$ cat config.mk
export PLATFORM = ihp-sg13g2
export DESIGN_NAME = ntt_frame_ctrl
export DESIGN_NICKNAME = d
export VERILOG_FILES = /design/src/rtl/ntt_frame_ctrl.sv
export SDC_FILE = /design/constraint.sdc
export NUM_CORES = 1
export LEC_CHECK = 0
export BUFFER_PORTS_ARGS = -buffer_cell sg13g2_buf_2
export CAP_MARGIN = 0
export CORE_AREA = 18 18 118 121
export DETAILED_ROUTE_END_ITERATION = 8
export DIE_AREA = 0 0 136 139
export PLACE_DENSITY = 0.74
export SLEW_MARGIN = 20
export SYNTH_ARGS = -nofsm -noshare
export SYNTH_HDL_FRONTEND = slang
export SYNTH_SLANG_ARGS = --single-unit
export TNS_END_PERCENT = 1
$ cat constraint.sdc
create_clock -name clk -period 1.2 [get_ports clk]
set_clock_uncertainty 0.1 [all_clocks]
set_input_delay 0.24 -clock clk [delete_from_list [all_inputs] [get_ports clk]]
set_output_delay 0.24 -clock clk [all_outputs]
set_load 0.03 [all_outputs]
$ cat src/rtl/ntt_frame_ctrl.sv
// ntt_frame_ctrl
// Frame sequencer for the NTT/INTT pipelines. It streams PAIRS coefficient
// pairs out of the coefficient RAM into the selected pipeline. Each output pair
// is written back to the RAM in arrival order. A watchdog aborts the job if the
// pipeline stops producing outputs while draining.
module ntt_frame_ctrl #(
  parameter  int DATA_WIDTH = 12,
  parameter  int PAIRS      = 128,
  parameter  int TIMEOUT    = 1024,
  localparam int AW         = $clog2(PAIRS)
) (
  input  logic                  clk,
  input  logic                  rst,
  input  logic                  req_valid,
  input  logic                  req_inv,
  output logic                  req_ready,
  output logic                  rd_en,
  output logic [AW-1:0]         rd_addr,
  input  logic [DATA_WIDTH-1:0] rd_data1,
  input  logic [DATA_WIDTH-1:0] rd_data2,
  output logic                  ntt_in_en,
  output logic                  intt_in_en,
  output logic [DATA_WIDTH-1:0] dp_in1,
  output logic [DATA_WIDTH-1:0] dp_in2,
  input  logic                  ntt_out_en,
  input  logic                  intt_out_en,
  input  logic [DATA_WIDTH-1:0] ntt_out1,
  input  logic [DATA_WIDTH-1:0] ntt_out2,
  input  logic [DATA_WIDTH-1:0] intt_out1,
  input  logic [DATA_WIDTH-1:0] intt_out2,
  output logic                  wr_en,
  output logic [AW-1:0]         wr_addr,
  output logic [DATA_WIDTH-1:0] wr_data1,
  output logic [DATA_WIDTH-1:0] wr_data2,
  output logic                  busy,
  output logic                  done,
  output logic                  err
);

  localparam int              WDW      = $clog2(TIMEOUT + 1);
  localparam logic [AW-1:0]   LAST_IDX = AW'(PAIRS - 1);
  localparam logic [WDW-1:0]  WD_LIMIT = WDW'(TIMEOUT - 1);

  typedef enum logic [1:0] {
    S_IDLE   = 2'd0,
    S_FEED   = 2'd1,
    S_DRAIN  = 2'd2,
    S_FINISH = 2'd3
  } state_e;

  state_e         state_q, state_d;
  logic           mode_q;      // 0 = forward NTT, 1 = inverse NTT
  logic [AW-1:0]  rd_cnt_q;
  logic [AW-1:0]  out_cnt_q;
  logic [WDW-1:0] wd_cnt_q;
  logic           in_en_q;     // RAM data valid this cycle (read issued last cycle)

  logic collecting;
  logic sel_out_en;
  logic out_acc;
  logic last_out;
  logic last_rd;
  logic timeout;

  // Outputs are collected only while a job is streaming or draining. Only the
  // pipeline that matches the job mode is listened to.
  assign collecting = (state_q == S_FEED) || (state_q == S_DRAIN);
  assign sel_out_en = mode_q ? intt_out_en : ntt_out_en;
  assign out_acc    = collecting && sel_out_en;
  assign last_out   = out_acc && (out_cnt_q == LAST_IDX);
  assign last_rd    = (state_q == S_FEED) && (rd_cnt_q == LAST_IDX);
  assign timeout    = (state_q == S_DRAIN) && (wd_cnt_q == WD_LIMIT) && !out_acc;

  // State register
  always_ff @(posedge clk) begin
    if (rst) state_q <= S_IDLE;
    else     state_q <= state_d;
  end

  // Next-state logic; completion takes priority over the end of the read phase
  always_comb begin
    state_d = state_q;
    case (state_q)
      S_IDLE:   if (req_valid) state_d = S_FEED;
      S_FEED: begin
        if (last_out)     state_d = S_FINISH;
        else if (last_rd) state_d = S_DRAIN;
      end
      S_DRAIN: begin
        if (last_out)     state_d = S_FINISH;
        else if (timeout) state_d = S_IDLE;
      end
      default:            state_d = S_IDLE;
    endcase
  end

  // Job mode, read/write counters and drain watchdog
  always_ff @(posedge clk) begin
    if (rst) begin
      mode_q    <= 1'b0;
      rd_cnt_q  <= '0;
      out_cnt_q <= '0;
      wd_cnt_q  <= '0;
    end else begin
      if (state_q == S_IDLE && req_valid) begin
        mode_q    <= req_inv;
        rd_cnt_q  <= '0;
        out_cnt_q <= '0;
        wd_cnt_q  <= '0;
      end else begin
        if (state_q == S_FEED) rd_cnt_q <= rd_cnt_q + 1'b1;
        // out_cnt holds at the last index so surplus pulses can never wrap it
        if (out_acc && out_cnt_q != LAST_IDX) out_cnt_q <= out_cnt_q + 1'b1;
        if (out_acc)                  wd_cnt_q <= '0;
        else if (state_q == S_DRAIN)  wd_cnt_q <= wd_cnt_q + 1'b1;
      end
    end
  end

  // Input strobe follows the read strobe by one cycle. It is dropped when the
  // job ends early, either by completion or by timeout.
  always_ff @(posedge clk) begin
    if (rst) in_en_q <= 1'b0;
    else     in_en_q <= (state_q == S_FEED) &&
                        (state_d == S_FEED || state_d == S_DRAIN);
  end

  // Output decode
  always_comb begin
    req_ready  = (state_q == S_IDLE);
    busy       = (state_q != S_IDLE);
    done       = (state_q == S_FINISH);
    err        = timeout;
    rd_en      = (state_q == S_FEED);
    rd_addr    = (state_q == S_FEED) ? rd_cnt_q : '0;
    ntt_in_en  = in_en_q && !mode_q;
    intt_in_en = in_en_q && mode_q;
    dp_in1     = in_en_q ? rd_data1 : '0;
    dp_in2     = in_en_q ? rd_data2 : '0;
    wr_en      = out_acc;
    wr_addr    = out_acc ? out_cnt_q : '0;
    wr_data1   = '0;
    wr_data2   = '0;
    if (out_acc) begin
      wr_data1 = mode_q ? intt_out1 : ntt_out1;
      wr_data2 = mode_q ? intt_out2 : ntt_out2;
    end
  end

endmodule

==> run_results.csv, run 1 <==
group,metric,value,unit
hold_path,hold_path.class,"input port to flop",
detailed_routing,drt-initial-drc-count,215,
placed_design,gp_congestion,0.477,
finish,area_delta_synth_final,73.9,%
job,drv_cap,0,
floorplanning,fp-row-count,27,
power,p_per_area,361,nW/µm²
placed_design,pre_cts_ws,-0.0778,ns
worst_setup_path,critical-path-top-delay-family,"buffers and inverters",
timing,setup_viol_count_final,43,
worst_setup_path,critPathSlowestCell,"dfrbpq_2",
logic_synthesis,synthCells,290,
detailed_routing,viasPerCell,5.31,
worst_setup_path,crit_buf_inv,3,
floorplanning,core_area,10100,µm²
cts,clock-sinks,29,
placed_design,dp.final_hpwl,9.86,mm
floorplanning,num_io_pins,148,
cts,clockBufferDepth,2,
timing,worstMarginPinSlew,0.255,ns
global_route,grt_pass1_vias,2474,
worst_setup_path,cp.required,0.86,ns
cts,clock-root-buffer,"buf_4",
detailed_routing,finalWirelength,13.5,mm
detailed_routing,routed-wl-metal3,5.73,mm
timing,fmax,0.712,GHz
placed_design,port_buffers,147,
timing,period_needed,1.40,ns
logic_synthesis,synth_seq_area_share,0.369,
detailed_routing,top_layer,"Metal4",
logic_synthesis,ys.flop_type,"dfrbpq_1",
floorplanning,die_y,139,µm
timing,whs,0.0869,ns
worst_setup_path,arrival,1.06,ns
cts,clkLatencyLatePin,0.22,ns
floorplanning,die_w,136,µm
timing,relSlewSlack,0.898,
logic_synthesis,yosys.area.top_type,"dfrbpq_1",
worst_setup_path,cp_common_cell,"buf_8",
timing,hold_violations,0,
finish,drive_gt1_frac,0.457,
timing,setup_tns,-6.24,ns
timing,drv_fanout,0,
detailed_routing,drc,0,
cts,cts_buffers,9,
timing,rsz0062_at_grt,"true",
detailed_routing,wl_metal2,7.14,mm
timing,drv_slew,0,
detailed_routing,post_drt_wl_per_cell,26.3,µm
floorplanning,die-area,18900,µm²
worst_setup_path,critPathMaxFanout,8,
timing,worst_slack,-0.204,ns
global_route,grt_overflow,0,
worst_setup_path,crit_path_start_kind,"flop",
logic_synthesis,avgSynthCellArea,13.3,µm²
logic_synthesis,synth_top_area_share,0.369,
cts,cts_tree,"built",
detailed_routing,wl_metal4,660,µm
global_route,antenna_found_initial,0,
floorplanning,start_util,0.380,
global_route,grt_pass1_wl,18.0,mm
logic_synthesis,synth-seq-cells,29,
power,peakVddDrop,2.86,mV
logic_synthesis,synth_top_cells_by_count,"nor2_1 (52), and2_1 (41), a21oi_1 (31)",
logic_synthesis,synth_most_common_cell,"nor2_1",
logic_synthesis,syn-cell-area,3850,µm²
logic_synthesis,ys.warnings.count,1,
global_route,track_usage,0.0883,
finish,diodes,0,
detailed_routing,drtAntennaViolNets,0,
outcome,outcome,"complete, but fails checks",
logic_synthesis,ys_top_cells_by_area,"dfrbpq_1 (37%), nor2_1 (9.8%), and2_1 (9.7%)",
detailed_routing,vias,2731,
worst_setup_path,cp-end-kind,"output pin",
cts,htree_levels,3,
timing,fin_crit_sh,1.17,
worst_setup_path,max_stage_delay,0.20,ns
floorplanning,n_tap_cell,0,
detailed_routing,first_pass_iters,4,
worst_setup_path,critPathKind,"flop to output pin",
cts,path_clk_slew,0.04,ns
outcome,violations,"negative setup slack",
finish,nets,591,
global_route,grt_max_degree,9,
cts,postCtsHoldBufs,0,
power,power_leakage,280,nW
logic_synthesis,ys_types,30,
worst_setup_path,path_cells,"mux2_1, nand2_2, buf_8, buf_16, nor2_2, buf_8",
[through the flow]
stage | power (W) | instance area, µm² | utilization | instances
2_1_floorplan | 0.00155 | 4060 | - | 318
3_3_place_gp | 0.00174 | 5670 | 0.559 | 495
3_5_place_dp | 0.00175 | 5670 | 0.559 | 495
4_1_cts | 0.00237 | 6440 | 0.636 | 515
5_1_grt | 0.00251 | 6700 | 0.660 | 514
6_report | 0.00242 | 6700 | 0.660 | 514
[placed cells by master, fill, tap and decap left out, drive strengths merged]
cell and instances:
buf 212, nor2 52, and2 41, a21oi 31
tiehi 29, dfrbpq 29, nor2b 28, inv 13
xnor2 12, nand2 11, nand4 9, xor2 9
nand3 7, nor3 6, nor4 6, mux2 3
a21o 3, nand2b 3, or2 2, o21ai 2
and4 2, nand3b 1, or3 1, and3 1
a221oi 1
[sequential cells by signal, summed over array words and instances (netlist names)]
| register | cells |
|---|---|
| out_cnt_q | 7 |
| in_en_q | 1 |
| state_q | 2 |
| rd_cnt_q | 7 |
| wd_cnt_q | 11 |
| mode_q | 1 |
[logic make-up (layout without fill, tap and decap cells)]
| logic type | after synthesis | after routing | synth area share |
|---|---|---|---|
| xor+xnor | 21 | 21 | 0.0792 |
| other cells | 1 | 29 | 0.00189 |
| buf+inv | 29 | 225 | 0.0598 |
| flops | 29 | 29 | 0.369 |
| simple gates | 170 | 170 | 0.385 |
| mux | 3 | 3 | 0.0141 |
| compound gates | 37 | 37 | 0.0914 |
[layout make-up]
class                      instances  area, µm²
clock inverter                     3       16.3
sequential                        29       1430
multi-input combinational        231       2380
inverter                          10       58.1
timing repair buffer             203       2470
fill                             488       3440
tie                               29        210
clock buffer                       9        131
[worst paths after layout]
kind / start / end / cells after the start / slack, ns
setup / recovery: mode_q$_SDFFE_PP0P_ / wr_data2[6] / 6 / -0.20
hold / removal: rst / state_q[1]$_SDFF_PP0_ / 2 / 0.09
setup reg to reg: state_q[0]$_SDFF_PP0_ / out_cnt_q[5]$_SDFFE_PP0P_ / 10 / -0.16
hold reg to reg: wd_cnt_q[9]$_SDFFE_PP0P_ / wd_cnt_q[9]$_SDFFE_PP0P_ / 2 / 0.24
[repair_timing]
item                                    in CTS  in global routing
setup buffers                                8                  0
resized for setup                           99                 45
endpoints found under the setup margin      51                 77
pin swaps                                   16                 18
gates cloned                                 0                  0
[power by group]
part | total [W] | switching [W] | internal [W]
clock network | 0.000531 | 0.000250 | 0.000281
logic | 0.000558 | 0.000273 | 0.000286
registers | 0.00133 | 0.00000707 | 0.00132
[routing by layer]
layer,global-route usage,vias up
Metal4,0,0
Metal3,0.130,108
Metal2,0.233,1235
Metal1,-,1388
Metal5,0,-
Note: power is estimated with default switching activity, not from simulation.
==> run 2: changes to the inputs <==
CTS_BUF_LIST = sg13g2_buf_4   (was unset)
SKIP_LAST_GASP = 1   (was unset)
==> run 2 against run 1 <==
Compared with the run above: the flow still finishes with violations (negative setup slack); wire length is 6.4% lower; critical path depth is 1 higher; sequential share of layout area is 1.1 points higher; via count is 2.5% lower; flip-flop and latch count stayed put; final cell count is 0.19% higher; power is 2.2% lower; critical endpoint unchanged; largest cell class is now multi-input combinational cells; largest power group unchanged.
==> run_results.csv, run 2 (synthesized netlist as in run 1, its figures left out) <==
group,metric,value,unit
outcome,outcome,"complete, but fails checks",
outcome,violations,"negative setup slack",
worst_setup_path,critPathKind,"flop to output pin",
timing,fmax,0.690,GHz
detailed_routing,routed-wl-metal3,5.65,mm
timing,drv_slew,0,
global_route,grt_pass1_vias,2446,
timing,setup_viol_count_final,48,
timing,hold_violations,0,
detailed_routing,drtAntennaViolNets,0,
finish,largest_reg_flops,11,
detailed_routing,post_drt_wl_per_cell,24.6,µm
timing,drv_fanout,0,
power,peakVddDrop,7.32,mV
global_route,track_usage,0.0815,
placed_design,port_buffers,147,
worst_setup_path,cp-end-kind,"output pin",
floorplanning,start_util,0.380,
detailed_routing,first_pass_iters,4,
global_route,antenna_found_initial,0,
finish,layout_common_cells,"buf_2 (134), and2_1 (41), buf_1 (37), a21oi_1 (30)",
worst_setup_path,critPathMaxFanout,8,
job,drv_cap,0,
timing,setup_tns,-6.76,ns
finish,nFillCells,535,
placed_design,dp.final_hpwl,9.86,mm
hold_path,hold_path.class,"input port to flop",
detailed_routing,drc,0,
worst_setup_path,arrival,1.11,ns
detailed_routing,drt-initial-drc-count,194,
finish,largest-register,"wd_cnt_q",
finish,diodes,0,
cts,cts_tree,"built",
floorplanning,n_tap_cell,0,
floorplanning,die_y,139,µm
detailed_routing,wl_metal2,6.66,mm
finish,nets,592,
detailed_routing,wl_metal4,362,µm
finish,finalInstanceArea,6350,µm²
finish,area_delta_synth_final,65.0,%
placed_design,gp_congestion,0.477,
cts,cts_buffers,9,
timing,rsz0062_at_grt,"true",
detailed_routing,finalWirelength,12.7,mm
floorplanning,core_area,10100,µm²
finish,reg_top3,"wd_cnt_q (11), out_cnt_q (7), rd_cnt_q (7)",
power,p_per_area,372,nW/µm²
detailed_routing,top_layer,"Metal4",
detailed_routing,vias,2664,
cts,clkLatencyLatePin,0.22,ns
timing,period_needed,1.45,ns
floorplanning,die_w,136,µm
floorplanning,fp-row-count,27,
cts,htree_levels,3,
global_route,grt_max_degree,9,
placed_design,pre_cts_ws,-0.0778,ns
finish,drive_gt1_frac,0.414,
cts,clock-root-buffer,"buf_4",
cts,path_clk_slew,0.04,ns
floorplanning,num_io_pins,148,
detailed_routing,viasPerCell,5.17,
timing,relSlewSlack,0.899,
global_route,grt_pass1_wl,16.8,mm
worst_setup_path,cp.required,0.86,ns
timing,worstMarginPinSlew,0.252,ns
finish,layout_commonest_cell,"buf_2",
power,power_leakage,287,nW
cts,clockBufferDepth,2,
timing,worst_slack,-0.249,ns
floorplanning,die-area,18900,µm²
timing,fin_crit_sh,1.21,
cts,clock-sinks,29,
worst_setup_path,crit_path_start_kind,"flop",
placed_design,dpl_cell_area,5670,µm²
global_route,grt_overflow,0,
[run 2: critical path, stage by stage (launching register included)]
cell,delay (ns)
dfrbpq_2,0.20
buf_2,0.10
buf_8,0.09
buf_2,0.11
nor2b_1,0.06
a21oi_1,0.15
nor2_2,0.06
buf_2,0.11
[run 2: layout make-up]
| type | instances | area, µm² | share of cell area |
|---|---|---|---|
| timing repair buffer | 204 | 2200 | 0.346 |
| clock inverter | 3 | 16.3 | 0.00257 |
| sequential | 29 | 1430 | 0.225 |
| clock buffer | 9 | 131 | 0.0206 |
| tie | 29 | 210 | 0.0331 |
| inverter | 10 | 56.2 | 0.00885 |
| multi-input combinational | 231 | 2320 | 0.364 |
[run 2: per-layer routing]
layer	vias to the layer above	GRT usage
Metal4	0	0
Metal2	1208	0.205
Metal3	66	0.128
Metal5	-	0
Metal1	1390	-
[run 2: stage by stage]
stage,std cells,util,hold slack [ns],power (W)
after global placement,495,0.559,0.216,0.00174
final,515,0.626,0.0920,0.00236
after detailed placement,495,0.559,0.228,0.00175
after global routing,515,0.626,0.0794,0.00247
after floorplan,318,-,0.193,0.00155
after CTS,515,0.601,0.0840,0.00232
[run 2: worst paths after layout]
check	startpoint	to	slack, ns	cells after the start
worst min-delay path	rst	state_q[1]$_SDFF_PP0_	0.09	2
worst max-delay path	mode_q$_SDFFE_PP0P_	wr_data2[6]	-0.25	7
worst min register to register	wd_cnt_q[9]$_SDFFE_PP0P_	wd_cnt_q[9]$_SDFFE_PP0P_	0.24	2
worst max register to register	state_q[0]$_SDFF_PP0_	out_cnt_q[5]$_SDFFE_PP0P_	-0.16	10
[run 2: where the power goes]
part	switching, W	total, W	internal (W)
Sequential	0.00000633	0.00133	0.00132
Combinational	0.000260	0.000510	0.000250
Clock	0.000246	0.000527	0.000281
[run 2: what timing repair did]
| action | CTS | global route |
|---|---|---|
| hold buffers | 0 | 0 |
| setup endpoints to repair | 51 | 77 |
| setup buffers | 8 | 1 |
| pin swaps | 1 | 7 |
| gates resized for setup | 43 | 42 |
==> run 3: changes to the inputs <==
CELL_PAD_IN_SITES_DETAIL_PLACEMENT = 1   (was unset)
CELL_PAD_IN_SITES_GLOBAL_PLACEMENT = 2   (was unset)
CORE_AREA = 18 18 149 152   (was 18 18 118 121)
DIE_AREA = 0 0 167 170   (was 0 0 136 139)
PLACE_DENSITY = unset   (was 0.74)
PLACE_DENSITY_LB_ADDON = 0.1   (was unset)
==> run 3 against run 2 <==
Compared with the run above: the flow still finishes with violations (negative setup slack); critical path depth down 1; first-iteration DRC count down 64%; combinational power down 11%; power down 1.9%; non-clock buffer count up 20; utilization down 27 points; critical path type unchanged.
==> run_results.csv, run 3 (synthesized netlist as in run 1, its figures left out) <==
group,metric,value,unit
outcome,outcome,"complete, but fails checks",
outcome,violations,"negative setup slack",
cts,clkLatencyLatePin,0.23,ns
floorplanning,die_y,170,µm
placed_design,dp.cells,512,
placed_design,pre_cts_ws,-0.0933,ns
hold_path,hold_path.class,"input port to flop",
global_route,track_usage,0.0611,
worst_setup_path,cp-end-kind,"output pin",
timing,relSlewSlack,0.912,
floorplanning,n_tap_cell,0,
worst_setup_path,cp.required,0.86,ns
placed_design,gp_congestion,0.594,
timing,fmax,0.702,GHz
finish,instances_no_fill,535,
timing,setup_viol_count_final,57,
finish,nFillCells,1359,
detailed_routing,first_pass_iters,4,
cts,cts_buffers,9,
floorplanning,num_io_pins,148,
detailed_routing,viasPerCell,4.67,
finish,area_delta_synth_final,59.9,%
power,power_leakage,672,nW
cts,path_clk_slew,0.04,ns
floorplanning,die-area,28400,µm²
detailed_routing,drt-initial-drc-count,69,
timing,period_needed,1.43,ns
cts,cts_tree,"built",
detailed_routing,drc,0,
power,peakVddDrop,7.18,mV
worst_setup_path,crit_path_start_kind,"flop",
finish,largest_reg_flops,11,
global_route,grt_pass1_wl,19.2,mm
global_route,grt_overflow,0,
finish,largest-register,"wd_cnt_q",
finish,layout_common_cells,"buf_2 (158), buf_1 (52), nor2_1 (45), and2_1 (41), a21oi_1 (31)",
cts,postCtsHoldBufs,0,
finish,layout_commonest_cell,"buf_2",
finish,diodes,0,
power,p_per_area,376,nW/µm²
floorplanning,start_util,0.223,
floorplanning,core_area,17300,µm²
global_route,antenna_found_initial,0,
global_route,grt_pass1_vias,2711,
timing,setup_tns,-8.30,ns
floorplanning,die_w,167,µm
timing,drv_slew,0,
finish,multi_input_area,2230,µm²
detailed_routing,finalWirelength,12.7,mm
worst_setup_path,arrival,1.09,ns
cts,clock-sinks,29,
timing,rsz0062_at_grt,"true",
cts,htree_levels,3,
cts,clock-root-buffer,"buf_4",
global_route,grt_max_degree,9,
timing,fin_crit_sh,1.19,
floorplanning,fp-row-count,35,
detailed_routing,post_drt_wl_per_cell,23.7,µm
finish,drive_gt1_frac,0.364,
timing,whs,0.0856,ns
timing,worstMarginPinSlew,0.221,ns
detailed_routing,drtAntennaViolNets,0,
worst_setup_path,critPathKind,"flop to output pin",
timing,worst_slack,-0.225,ns
finish,reg_top3,"wd_cnt_q (11), out_cnt_q (7), rd_cnt_q (7)",
finish,final_core_util,0.357,
timing,drv_fanout,0,
worst_setup_path,critPathMaxFanout,8,
finish,nets,612,
timing,hold_violations,0,
placed_design,port_buffers,147,
finish,regArea,1430,µm²
detailed_routing,vias,2498,
cts,clockBufferDepth,2,
job,drv_cap,0,
placed_design,dp.final_hpwl,10.9,mm
[run 3: worst paths after layout]
check                           startpoint                   endpoint  slack, ns  depth (start not counted)
hold reg to reg   wd_cnt_q[5]$_SDFFE_PP0P_   wd_cnt_q[5]$_SDFFE_PP0P_       0.23                          2
setup reg to reg     state_q[0]$_SDFF_PP0_  out_cnt_q[5]$_SDFFE_PP0P_      -0.20                         11
setup / recovery     state_q[0]$_SDFF_PP0_               wr_data1[10]      -0.23                          6
hold / removal                         rst      state_q[1]$_SDFF_PP0_       0.09                          2
[run 3: what timing repair did]
item	CTS	global route
pin swaps	3	2
setup buffers	10	2
gates resized for setup	11	8
setup endpoints to repair	53	88
[run 3: per-layer routing]
metal,track usage,part of all wire,routed length (µm),vias up
Metal4,0,0.0064,81,0
Metal5,0,0,0,-
Metal2,0.147,0.51,6440,1066
Metal1,-,-,-,1428
Metal3,0.103,0.48,6140,4
[run 3: final cells by class]
class / count / area share
multi-input cells: 231 / 0.362
repair buffers: 224 / 0.339
flip-flops and latches: 29 / 0.232
tie cells: 29 / 0.0342
clock buffers: 9 / 0.0212
inverters: 10 / 0.00913
clock inverters: 3 / 0.00265
[run 3: through the flow]
step / total power, W / instance area, µm²
3_3_place_gp: 0.00177 / 5840
5_1_grt: 0.00243 / 6160
4_1_cts: 0.00234 / 6110
3_5_place_dp: 0.00178 / 5840
2_1_floorplan: 0.00155 / 4060
6_report: 0.00232 / 6160
[run 3: worst max-delay path: stages, from the launching register on]
cell	delay [ns]
dfrbpq_2	0.20
xor2_1	0.16
nand2_2	0.11
buf_8	0.10
buf_8	0.08
nor2_1	0.07
buf_2	0.13
[run 3: where the power goes]
part | internal, W | switching [W]
registers | 0.00132 | 0.00000624
clock network | 0.000281 | 0.000253
logic | 0.000219 | 0.000237
total | 0.00182 | 0.000496
